==> config.mk <==
export PLATFORM = ihp-sg13g2
export DESIGN_NAME = noc_pm_fifo_endpoint_flat
export DESIGN_NICKNAME = d
export VERILOG_FILES = /design/src/rtl/noc_pm_fifo_endpoint_if.sv /design/src/rtl/noc_pm_fifo_endpoint.sv /design/src/flat_wrapper.sv
export SDC_FILE = /design/constraint.sdc
export NUM_CORES = 1
export LEC_CHECK = 0
export ABC_AREA = 0
export BUFFER_PORTS_ARGS = -buffer_cell sg13g2_buf_4
export CAP_MARGIN = 20
export CORE_MARGIN = 22
export CORE_UTILIZATION = 53
export DETAILED_ROUTE_END_ITERATION = 7
export GPL_TIMING_DRIVEN = 0
export PLACE_DENSITY = 0.78
export REMOVE_ABC_BUFFERS = 1
export SYNTH_ARGS = -nofsm -noshare
export SYNTH_HDL_FRONTEND = slang
export SYNTH_SLANG_ARGS = --single-unit
export TNS_END_PERCENT = 20
==> constraint.sdc <==
create_clock -name clk_noc_i -period 1.39 [get_ports clk_noc_i]
set_clock_uncertainty 0.1 [all_clocks]
set_input_delay 0.0695 -clock clk_noc_i [delete_from_list [all_inputs] [get_ports clk_noc_i]]
set_output_delay 0.0695 -clock clk_noc_i [all_outputs]
set_load 0.01 [all_outputs]
==> src/rtl/noc_pm_fifo_endpoint_if.sv <==
// Bundles the NoC-side valid/ready streams and the PM-side async FIFO pointer/data
// links of the NoC-domain FIFO endpoint; master is the endpoint, slave is its environment.
interface noc_pm_fifo_endpoint_if #(
  parameter int unsigned AWIDTH      = 3,
  parameter int unsigned PACKET_SIZE = 85
);
  logic [PACKET_SIZE-1:0] noc_in_data_i;
  logic                   noc_in_valid_i;
  logic                   noc_in_ready_o;
  logic [PACKET_SIZE-1:0] noc_out_data_o;
  logic                   noc_out_valid_o;
  logic                   noc_out_ready_i;
  logic [PACKET_SIZE-1:0] noc_fifo_pm_in_data_o;
  logic [AWIDTH:0]        noc_fifo_pm_in_raddr_i;
  logic [AWIDTH:0]        noc_fifo_pm_in_waddr_o;
  logic [PACKET_SIZE-1:0] noc_fifo_pm_out_data_i;
  logic [AWIDTH:0]        noc_fifo_pm_out_raddr_o;
  logic [AWIDTH:0]        noc_fifo_pm_out_waddr_i;

  modport master (
    input  noc_in_data_i, noc_in_valid_i, noc_out_ready_i,
    input  noc_fifo_pm_in_raddr_i, noc_fifo_pm_out_data_i, noc_fifo_pm_out_waddr_i,
    output noc_in_ready_o, noc_out_data_o, noc_out_valid_o,
    output noc_fifo_pm_in_data_o, noc_fifo_pm_in_waddr_o, noc_fifo_pm_out_raddr_o
  );

  modport slave (
    output noc_in_data_i, noc_in_valid_i, noc_out_ready_i,
    output noc_fifo_pm_in_raddr_i, noc_fifo_pm_out_data_i, noc_fifo_pm_out_waddr_i,
    input  noc_in_ready_o, noc_out_data_o, noc_out_valid_o,
    input  noc_fifo_pm_in_data_o, noc_fifo_pm_in_waddr_o, noc_fifo_pm_out_raddr_o
  );
endinterface

==> src/rtl/noc_pm_fifo_endpoint.sv <==
// NoC-domain end of the NoC<->PM async FIFO pair: owns the PM-inbound storage (writer)
// and drains the PM-outbound FIFO (reader) through a one-entry registered output stage.
module noc_pm_fifo_endpoint #(
  parameter int unsigned NOC_ASYNC_FIFO_AWIDTH      = 3,
  parameter int unsigned NOC_ASYNC_FIFO_PACKET_SIZE = 85
) (
  input logic clk_noc_i,
  input logic reset_noc_i,
  noc_pm_fifo_endpoint_if.master bus
);
  localparam int unsigned AW    = NOC_ASYNC_FIFO_AWIDTH;
  localparam int unsigned PW    = AW + 1;
  localparam int unsigned DW    = NOC_ASYNC_FIFO_PACKET_SIZE;
  localparam int unsigned DEPTH = 1 << AW;

  typedef logic [PW-1:0] ptr_t;

  // Top two Gray bits inverted marks a write pointer one full lap ahead of the reader.
  localparam ptr_t FULL_MASK = ptr_t'(3) << (PW - 2);

  function automatic ptr_t bin2gray(input ptr_t b);
    return b ^ (b >> 1);
  endfunction

  // Low AW bits of gray2bin(g): binary bit i is the XOR of Gray bits i..MSB.
  function automatic logic [AW-1:0] gray2idx(input ptr_t g);
    logic [AW-1:0] idx;
    for (int i = 0; i < int'(AW); i++) begin
      idx[i] = ^(g >> i);
    end
    return idx;
  endfunction

  logic [DW-1:0] mem [DEPTH];

  ptr_t wbin, wgray, rsync_q1, rsync;
  ptr_t rbin, rgray, wsync_q1, wsync;
  logic full, empty, push, pop;
  logic          out_valid;
  logic [DW-1:0] out_data;

  assign full  = (wgray == (rsync ^ FULL_MASK));
  assign empty = (rgray == wsync);
  assign push  = bus.noc_in_valid_i && !full;
  assign pop   = !empty && (!out_valid || bus.noc_out_ready_i);

  assign bus.noc_in_ready_o          = !full;
  assign bus.noc_fifo_pm_in_waddr_o  = wgray;
  assign bus.noc_fifo_pm_out_raddr_o = rgray;
  assign bus.noc_out_valid_o         = out_valid;
  assign bus.noc_out_data_o          = out_data;

  // Read port for the PM domain: a pure mux on its own pointer (timing false path).
  assign bus.noc_fifo_pm_in_data_o = mem[gray2idx(bus.noc_fifo_pm_in_raddr_i)];

  // Two-flop synchronizers: the only points sampling the remote domain.
  always_ff @(posedge clk_noc_i) begin
    if (reset_noc_i) begin
      rsync_q1 <= '0;
      rsync    <= '0;
      wsync_q1 <= '0;
      wsync    <= '0;
    end else begin
      rsync_q1 <= bus.noc_fifo_pm_in_raddr_i;
      rsync    <= rsync_q1;
      wsync_q1 <= bus.noc_fifo_pm_out_waddr_i;
      wsync    <= wsync_q1;
    end
  end

  // Entry and pointer update on the same edge, so data is stable before the pointer is visible.
  always_ff @(posedge clk_noc_i) begin
    if (!reset_noc_i && push) begin
      mem[wbin[AW-1:0]] <= bus.noc_in_data_i;
    end
  end

  always_ff @(posedge clk_noc_i) begin
    if (reset_noc_i) begin
      wbin  <= '0;
      wgray <= '0;
    end else if (push) begin
      wbin  <= wbin + ptr_t'(1);
      wgray <= bin2gray(wbin + ptr_t'(1));
    end
  end

  // Outbound drain into a one-entry output register; refills in the cycle it is accepted.
  always_ff @(posedge clk_noc_i) begin
    if (reset_noc_i) begin
      rbin      <= '0;
      rgray     <= '0;
      out_valid <= 1'b0;
      out_data  <= '0;
    end else if (pop) begin
      rbin      <= rbin + ptr_t'(1);
      rgray     <= bin2gray(rbin + ptr_t'(1));
      out_valid <= 1'b1;
      out_data  <= bus.noc_fifo_pm_out_data_i;
    end else if (bus.noc_out_ready_i) begin
      out_valid <= 1'b0;
    end
  end
endmodule
==> src/flat_wrapper.sv <==
// flat-port wrapper written by rule: the top's interface ports become plain ports
module noc_pm_fifo_endpoint_flat 
#(
  parameter int unsigned NOC_ASYNC_FIFO_AWIDTH      = 3,
  parameter int unsigned NOC_ASYNC_FIFO_PACKET_SIZE = 85
)
  (clk_noc_i, reset_noc_i, bus_noc_in_data_i, bus_noc_in_valid_i, bus_noc_out_ready_i, bus_noc_fifo_pm_in_raddr_i, bus_noc_fifo_pm_out_data_i, bus_noc_fifo_pm_out_waddr_i, bus_noc_in_ready_o, bus_noc_out_data_o, bus_noc_out_valid_o, bus_noc_fifo_pm_in_data_o, bus_noc_fifo_pm_in_waddr_o, bus_noc_fifo_pm_out_raddr_o);
  noc_pm_fifo_endpoint_if bus_i ();
  input logic clk_noc_i;
  input logic reset_noc_i;
  input wire logic [$bits(bus_i.noc_in_data_i)-1:0] bus_noc_in_data_i;
  input wire logic [$bits(bus_i.noc_in_valid_i)-1:0] bus_noc_in_valid_i;
  input wire logic [$bits(bus_i.noc_out_ready_i)-1:0] bus_noc_out_ready_i;
  input wire logic [$bits(bus_i.noc_fifo_pm_in_raddr_i)-1:0] bus_noc_fifo_pm_in_raddr_i;
  input wire logic [$bits(bus_i.noc_fifo_pm_out_data_i)-1:0] bus_noc_fifo_pm_out_data_i;
  input wire logic [$bits(bus_i.noc_fifo_pm_out_waddr_i)-1:0] bus_noc_fifo_pm_out_waddr_i;
  output wire logic [$bits(bus_i.noc_in_ready_o)-1:0] bus_noc_in_ready_o;
  output wire logic [$bits(bus_i.noc_out_data_o)-1:0] bus_noc_out_data_o;
  output wire logic [$bits(bus_i.noc_out_valid_o)-1:0] bus_noc_out_valid_o;
  output wire logic [$bits(bus_i.noc_fifo_pm_in_data_o)-1:0] bus_noc_fifo_pm_in_data_o;
  output wire logic [$bits(bus_i.noc_fifo_pm_in_waddr_o)-1:0] bus_noc_fifo_pm_in_waddr_o;
  output wire logic [$bits(bus_i.noc_fifo_pm_out_raddr_o)-1:0] bus_noc_fifo_pm_out_raddr_o;
  assign bus_i.noc_in_data_i = bus_noc_in_data_i;
  assign bus_i.noc_in_valid_i = bus_noc_in_valid_i;
  assign bus_i.noc_out_ready_i = bus_noc_out_ready_i;
  assign bus_i.noc_fifo_pm_in_raddr_i = bus_noc_fifo_pm_in_raddr_i;
  assign bus_i.noc_fifo_pm_out_data_i = bus_noc_fifo_pm_out_data_i;
  assign bus_i.noc_fifo_pm_out_waddr_i = bus_noc_fifo_pm_out_waddr_i;
  assign bus_noc_in_ready_o = bus_i.noc_in_ready_o;
  assign bus_noc_out_data_o = bus_i.noc_out_data_o;
  assign bus_noc_out_valid_o = bus_i.noc_out_valid_o;
  assign bus_noc_fifo_pm_in_data_o = bus_i.noc_fifo_pm_in_data_o;
  assign bus_noc_fifo_pm_in_waddr_o = bus_i.noc_fifo_pm_in_waddr_o;
  assign bus_noc_fifo_pm_out_raddr_o = bus_i.noc_fifo_pm_out_raddr_o;
  noc_pm_fifo_endpoint #(.NOC_ASYNC_FIFO_AWIDTH(NOC_ASYNC_FIFO_AWIDTH), .NOC_ASYNC_FIFO_PACKET_SIZE(NOC_ASYNC_FIFO_PACKET_SIZE)) u_core (.clk_noc_i(clk_noc_i), .reset_noc_i(reset_noc_i), .bus(bus_i));
endmodule
==> flow_summary.toml, run 1 <==
[hold_path]
holdPathStages = 2
min_from = "bus_noc_in_data_i[19]"
hp-class = "in2reg"
worstHoldEndpoint = "u_core.mem[1][19]"

[worst_setup_path]
worstPathMaxFanout = 8
path_class = "reg2reg"
reg2reg_slack_ns = -0.20
slowest_stage = "nor4_2"
critPathLaunch = "u_core.rsync[3]"
cp-start-kind = "flip-flop"
crit_family = "buffers and inverters"
critical_path.cell_chain = "xor2_1 > and4_1 > buf_8 > nor4_2 > buf_8 > buf_16 > buf_16 > buf_16 > mux2_1"
rr_startpoint = "u_core.rsync[3]"
crit_arrival_ns = 1.71
required_ns = 1.51
r2r_end = "u_core.mem[2][13]"
r2r_cells = 9
path_common_cell = "buf_16"
path_buf_inv = 5
endpoint_kind = "flip-flop"
max_stage_delay_ns = 0.21

[yosys]
syn_inst = 2377
yosysSeqAreaShare_pct = 58.8
yosys_warnings = 1
yosysMostFrequentCell = "dfrbpq_1"
yosysUniqueCellTypes = 29
netlist.area_leader.share_pct = 58.8
yosysTopAreaCell = "dfrbpq_1"
synth_area_um2 = 66300
synth_area_leaders = "dfrbpq_1, mux2_1, mux4_1"
ys_ff_latch = 796
synth_commonest_cells = "dfrbpq_1, mux2_1, mux4_1"
avgSynthCellArea_um2 = 27.9
synth_ff_type = "dfrbpq_1"

[drt]
drtIter0Drc = 1279
wl_metal2_um = 81400
drt_first_pass_iters = 5
routedWlPerCell_um = 39.3
remaining_drc_errors = 0
wl_um = 154000
ant_nets = 0
vias = 24211
vias_per_cell = 6.17
dr_wl_metal4_um = 5130
dr_wl_metal3_um = 67200

[sta]
drv_fanout = 1
finalCritPeriodShare_pct = 114
drv_slew = 0
hold_viol = 8
worstMarginPinSlew_ns = 0.329
slew_headroom_pct = 86.9
setup_viol = 681
layout_setup_ws_ns = -0.195
fmax_ghz = 0.631
min_period_ns = 1.59
finalHoldWorstSlack_ns = -0.154
rsz0062_at_grt = "yes"

[floorplan]
die_h_um = 398
nWellTaps = 0
io_pins = 362
die-width_um = 398
fp-row-count = 93
start_util_pct = 53.4
dieArea_um2 = 158000
coreArea_um2 = 124000

[placed_design]
dp_hpwl_um = 105000
routabilityCongestion = 0.609
port_buffers = 361
place_ws_ns = -1.74
dp_cells = 3528

[clocking]
cts_sinks = 796
path_clk_slew_ns = 0.03
cts_tree = "done"
root_buffer = "buf_16"
cts_max_path_buffers = 3
cts.hold.buffers_added = 181
clock_latency_ns = 0.35
numCtsBuffers = 117
h-tree-depth = 4

[layout]
fin_nets = 4095
drive_above_1_share_pct = 20.1
syn2layout_area_growth_pct = 37.1
fin_cells = 3924
antenna-diode-count = 0

[status]
status = "complete, but fails checks"
violations = "hold timing, fanout limit, setup timing"

[grt]
grt_first_pass_wirelength_um = 222000
antenna_found_initial = 0
grt_pass1_vias = 26257
grt_use_total_pct = 12.3
grt_max_degree = 17
grt_overflow = 0

[power]
ir_drop_v = 0.0130
powerDensity_nw_per_um2 = 737
p_leak_uw = 3.07

[flow_run]
max_cap_violations = 0
[state kept, by name, indices dropped and copies added (netlist names)]
signal / count
u_core.bus.noc_fifo_pm_in_waddr_o: 4
u_core.wsync: 4
u_core.rsync: 4
u_core.mem: 680
u_core.wbin: 3
u_core.wsync_q1: 4
u_core.bus.noc_out_data_o: 85
u_core.bus.noc_out_valid_o: 1
u_core.rbin: 3
u_core.bus.noc_fifo_pm_out_raddr_o: 4
u_core.rsync_q1: 4
[per-stage QoR]
stage	hold WS (ns)	util, %	setup TNS, ns	cell area [µm²]	power, µW
after floorplan	0.0222	-	-2118.44	68600	41200
after global placement	0.124	59.4	-4562.77	73800	44200
after detailed placement	0.125	61.0	-727.42	75800	45300
after CTS	-0.207	72.0	-43.71	89400	66200
after global routing	-0.244	73.2	-103.34	90900	68600
final	-0.154	73.2	-69.37	90900	66900
[where the power goes]
group / internal (µW) / switching, µW / total (µW)
clock network: 13500 / 6930 / 20400
logic: 5280 / 4050 / 9330
registers: 35800 / 1460 / 37200
total: 54500 / 12400 / 66900
[cells in the final DEF (no fill, tap or decap), drive strengths merged]
| cell | count |
|---|---|
| or4 | 2 |
| xor2 | 3 |
| nand3 | 94 |
| nor2b | 23 |
| or3 | 1 |
| nand2 | 3 |
| o21ai | 93 |
| a21oi | 95 |
| nand3b | 2 |
| nor3 | 3 |
| nor4 | 2 |
| xnor2 | 10 |
| tiehi | 796 |
| nand4 | 2 |
| mux4 | 170 |
| dlygate4sd3 | 181 |
| nand2b | 3 |
| mux2 | 771 |
| inv | 6 |
| nor2 | 12 |
| and4 | 3 |
| dfrbpq | 796 |
| buf | 853 |
[final cells by class]
cell class | instances | area (µm²)
Clock buffer | 129 | 5850
Clock inverter | 1 | 10.9
Fill cell | 4371 | 33300
Inverter | 5 | 39.9
Multi-Input combinational cell | 1292 | 23800
Sequential cell | 796 | 39000
Tie cell | 796 | 5780
Timing Repair Buffer | 905 | 16400
[cells by family after synthesis]
logic type / count (synthesis) / share of synthesized area [%]
flip-flops: 796 / 58.8
buffers and inverters: 288 / 5.33
AND/OR/NAND/NOR: 150 / 2.10
multiplexers: 941 / 30.9
other: 1 / 0.0109
XOR/XNOR: 13 / 0.285
AO/OA/AOI/OAI: 188 / 2.57
[worst max-delay path by stage]
| stage | end | slack (ns) | cells after the start |
|---|---|---|---|
| final | u_core.mem[2][13] | -0.20 | 9 |
| after global routing | u_core.mem[2][13] | -0.26 | 9 |
| after CTS | u_core.mem[4][19] | -0.17 | 10 |
| after detailed placement | u_core.mem[7][7] | -1.74 | 12 |
| after global placement | u_core.mem[5][25] | -11.08 | 4 |
| after floorplan | u_core.mem[5][0] | -5.33 | 4 |
[timing repair]
item | in CTS | in global routing
gates resized for setup | 589 | 125
hold endpoints to repair | 778 | 8
endpoints found under the setup margin | 849 | 814
setup buffers | 51 | 40
pin swaps | 11 | 4
[per-layer routing]
metal,track usage [%],part of all wire (%),vias to the layer above
Metal4,0.523,3.3,26
Metal2,30.0,53,11697
Metal1,-,-,11834
Metal3,19.5,44,654
Metal5,0.0854,0.27,-
Power figures use the tool's default switching activity.
==> run 2: changes to the inputs <==
Settings changed: BUFFER_PORTS_ARGS -buffer_cell sg13g2_buf_4 to -buffer_cell sg13g2_buf_1.
==> flow_summary.toml, run 2 (same netlist as run 1, synthesis figures left out) <==
[sta]
worstMarginPinSlew_ns = 0.275
hold_viol = 0
rsz0062_at_grt = "yes"
tns_ns = -39.76
layout_setup_ws_ns = -0.149
min_period_ns = 1.54
finalCritPeriodShare_pct = 111
slew_headroom_pct = 89.0
setup_viol = 595
drv_fanout = 1
fmax_ghz = 0.650
drv_slew = 0

[floorplan]
coreArea_um2 = 124000
nWellTaps = 0
fp-row-count = 93
die-width_um = 398
die_h_um = 398
io_pins = 362
start_util_pct = 53.4
dieArea_um2 = 158000

[power]
p_leak_uw = 3.16
ir_drop_v = 0.0130
powerDensity_nw_per_um2 = 747

[layout]
multi_input_area_um2 = 23800
design_area_um2 = 88100
drive_above_1_share_pct = 11.1
seq_area_um2 = 39000
syn2layout_area_growth_pct = 33.0
antenna-diode-count = 0
fin_nets = 4095
final_common_cell = "tiehi"
fillers = 4507
final_cell_mix = "tiehi, dfrbpq_1, mux2_1"
largest_reg_flops = 680

[clocking]
cts_sinks = 796
root_buffer = "buf_16"
cts_max_path_buffers = 3
path_clk_slew_ns = 0.02
clock_latency_ns = 0.35
cts_tree = "done"
h-tree-depth = 4
numCtsBuffers = 117

[placed_design]
port_buffers = 361
routabilityCongestion = 0.609
dp_hpwl_um = 96000
placed_area_um2 = 73200

[grt]
grt_overflow = 0
grt_pass1_vias = 25504
grt_use_total_pct = 11.5
grt_first_pass_wirelength_um = 208000
antenna_found_initial = 0
grt_max_degree = 17

[drt]
dr_wl_metal4_um = 5450
vias = 23703
wl_metal2_um = 73200
remaining_drc_errors = 0
ant_nets = 0
drtIter0Drc = 1460
wl_um = 146000
vias_per_cell = 6.04
routedWlPerCell_um = 37.2
drt_first_pass_iters = 4
top_layer_used = "Metal5"
dr_wl_metal3_um = 67100

[status]
status = "complete, but fails checks"
violations = "fanout limit, setup timing"

[worst_setup_path]
r2r_end = "u_core.mem[6][65]"
r2r_cells = 7
reg2reg_slack_ns = -0.15
worstPathMaxFanout = 8
rr_startpoint = "u_core.wbin[2]"
crit_arrival_ns = 1.67
endpoint_kind = "flip-flop"
required_ns = 1.52
path_class = "reg2reg"
cp-start-kind = "flip-flop"

[hold_path]
holdPathStages = 4
min_from = "bus_noc_fifo_pm_in_raddr_i[1]"
hp-class = "in2reg"
worstHoldEndpoint = "u_core.rsync_q1[1]"

[flow_run]
max_cap_violations = 0
==> run 2: layout make-up <==
class,instances,area share (%)
Clock buffer,129,6.64
Timing Repair Buffer,905,15.5
Multi-Input combinational cell,1292,27.0
Tie cell,796,6.55
Clock inverter,1,0.0124
Sequential cell,796,44.3
Inverter,5,0.0453
==> run 2: what timing repair did <==
| action | 4_1_cts | 5_1_grt |
|---|---|---|
| hold buffers | 179 | 1 |
| gates resized for setup | 492 | 237 |
| setup endpoints to repair | 851 | 818 |
| pin swaps | 6 | 11 |
| hold endpoints to repair | 778 | 8 |
| setup buffers | 44 | 46 |
==> run 2: worst max path at each step <==
stage	from	end	slack (ns)	depth (start not counted)
5_1_grt	u_core.wbin[2]	u_core.mem[6][65]	-0.22	7
3_3_place_gp	reset_noc_i	u_core.mem[5][32]	-12.20	4
2_1_floorplan	u_core.bus.noc_fifo_pm_in_waddr_o[3]	u_core.mem[5][0]	-5.33	4
3_5_place_dp	reset_noc_i	u_core.mem[7][7]	-1.89	13
6_report	u_core.wbin[2]	u_core.mem[6][65]	-0.15	7
4_1_cts	u_core.bus.noc_fifo_pm_in_waddr_o[2]	u_core.mem[4][65]	-0.16	11
==> run 2: worst max-delay path: stages (launching register included) <==
cell and delay, ns:
dfrbpq_1 0.26, inv_1 0.18, or4_2 0.37, buf_8 0.13
buf_16 0.08, buf_16 0.08, buf_16 0.08, mux2_1 0.13
==> run 2: through the flow <==
stage | util (%) | cells | setup slack (ns) | hold WS [ns] | power (µW)
finish | 71.0 | 3924 | -0.149 | 0.0621 | 65900
global route | 71.0 | 3924 | -0.221 | 0.0382 | 67600
detailed placement | 59.0 | 3533 | -1.89 | 0.118 | 44200
global placement | 57.3 | 3250 | -12.20 | 0.117 | 44500
CTS | 68.7 | 3881 | -0.156 | -0.134 | 65000
floorplan | - | 2889 | -5.33 | 0.0222 | 41200
==> run 2: report_power, final <==
| group | internal (µW) | switching, µW |
|---|---|---|
| sequential | 35800 | 1340 |
| clock | 13500 | 6930 |
| combinational | 4520 | 3860 |
==> run 2: layer usage <==
layer	vias to the layer above	GRT usage (%)
Metal1	11823	-
Metal2	11110	26.8
Metal3	723	19.5
Metal4	47	0.484
Metal5	-	0
==> run 3: changes to the inputs <==
Settings changed: CORE_ASPECT_RATIO set to 1.1.
==> flow_summary.toml, run 3 (same netlist as run 1, synthesis figures left out) <==
[sta]
drv_fanout = 1
layout_setup_ws_ns = -0.186
min_period_ns = 1.58
drv_slew = 0
finalCritPeriodShare_pct = 113
slew_headroom_pct = 86.6
rsz0062_at_grt = "yes"
fmax_ghz = 0.635
hold_viol = 0
setup_viol = 663
worstMarginPinSlew_ns = 0.336

[worst_setup_path]
max_stage_delay_ns = 0.25
slowest_stage = "and4_2"
path_common_cell = "buf_16"
crit_arrival_ns = 1.71
worstPathMaxFanout = 8
path_class = "reg2reg"
required_ns = 1.52
cp-start-kind = "flip-flop"
endpoint_kind = "flip-flop"
critical_path.cell_chain = "xor2_1 > and4_2 > buf_8 > buf_2 > or4_1 > buf_8 > buf_16 > buf_16 > buf_16 > mux2_1"

[floorplan]
start_util_pct = 53.7
fp-row-count = 97
die_h_um = 415
coreArea_um2 = 124000
dieArea_um2 = 158000
io_pins = 362
die-width_um = 381
nWellTaps = 0

[layout]
fin_cells = 3908
syn2layout_area_growth_pct = 32.5
final_cell_mix = "tiehi, dfrbpq_1, mux2_1"
multi_input_area_um2 = 23800
fillers = 4447
fin_nets = 4079
final_common_cell = "tiehi"
design_area_um2 = 87800
seq_area_um2 = 39000
antenna-diode-count = 0
largest_reg_flops = 680
drive_above_1_share_pct = 11.1

[grt]
antenna_found_initial = 0
grt_use_total_pct = 12.0
grt_pass1_vias = 26209
grt_first_pass_wirelength_um = 216000
grt_max_degree = 17
grt_overflow = 0

[drt]
vias = 24417
wl_um = 152000
drt_first_pass_iters = 5
remaining_drc_errors = 0
ant_nets = 0
drtIter0Drc = 1479
routedWlPerCell_um = 38.9
vias_per_cell = 6.25

[clocking]
root_buffer = "buf_16"
numCtsBuffers = 117
cts_tree = "done"
cts_sinks = 796
cts_max_path_buffers = 3
path_clk_slew_ns = 0.02
clock_latency_ns = 0.36
h-tree-depth = 4

[hold_path]
hp-class = "in2reg"

[placed_design]
port_buffers = 361
placed_area_um2 = 73200
dp_hpwl_um = 102000
dp_cells = 3532
routabilityCongestion = 0.595

[power]
switching_share_pct = 18.7
powerDensity_nw_per_um2 = 755
ir_drop_v = 0.0111
p_leak_uw = 3.14
seqPwrFrac_pct = 56.1
p_clk_share_pct = 30.7
p_int_uw = 53900
switching_power_uw = 12400
share_comb_of_total_power_pct = 13.2

[status]
violations = "fanout limit, setup timing"
status = "complete, but fails checks"

[flow_run]
max_cap_violations = 0
-- run 3: power by group through the flow --
stage	Combinational, µW	Clock [µW]	Sequential (µW)
floorplan	4610	0	36600
CTS	7830	20300	37100
detailed placement	7060	0	37300
global placement	8000	0	36500
global route	9340	21200	37400
finish	8780	20400	37200
-- run 3: metrics by stage --
stage / util (%) / hold WS (ns) / total power (µW) / setup TNS (ns) / setup WS (ns)
3_3_place_gp: 57.6 / 0.121 / 44500 / -5449.19 / -12.01
5_1_grt: 71.1 / 0.0630 / 67900 / -109.05 / -0.252
2_1_floorplan: - / 0.0222 / 41200 / -2118.44 / -5.33
6_report: 71.1 / 0.131 / 66300 / -62.35 / -0.186
3_5_place_dp: 59.3 / 0.119 / 44300 / -598.36 / -1.30
4_1_cts: 69.8 / -0.135 / 65200 / -8.51 / -0.0811
-- run 3: routing by layer --
metal	GRT usage, %	up-vias	wire, µm
Metal2	29.2	11553	78600
Metal4	0.900	68	8430
Metal3	18.8	993	64700
Metal1	-	11803	-
Metal5	0	-	415
-- run 3: critical path: cells and delay by family, from the launching register on --
family,cells,cell delay [ns]
flops,1,0.19
xor+xnor,1,0.13
buf+inv,6,0.51
simple gates,2,0.36
mux,1,0.16
-- run 3: repair_timing --
action,in CTS,in global routing
endpoints found under the setup margin,852,837
endpoints found under the hold margin,776,8
setup buffers,48,25
gates resized for setup,576,157
pin swaps,9,21
hold buffers,179,1
-- run 3: final timing paths --
path                                   end  slack (ns)                                 start  depth (start not counted)
max reg2reg              u_core.mem[6][28]       -0.19  u_core.bus.noc_fifo_pm_in_waddr_o[3]                         10
min          u_core.bus.noc_out_data_o[22]        0.13                           reset_noc_i                          4
min reg2reg                u_core.rsync[0]        0.16                    u_core.rsync_q1[0]                          1
max                      u_core.mem[6][28]       -0.19  u_core.bus.noc_fifo_pm_in_waddr_o[3]                         10
-- run 3: area by class of cell --
| class | instances | share of cell area (%) |
|---|---|---|
| Inverter | 5 | 0.0454 |
| Sequential cell | 796 | 44.4 |
| Tie cell | 796 | 6.58 |
| Timing Repair Buffer | 889 | 15.2 |
| Clock inverter | 1 | 0.0124 |
| Clock buffer | 129 | 6.66 |
| Multi-Input combinational cell | 1292 | 27.1 |
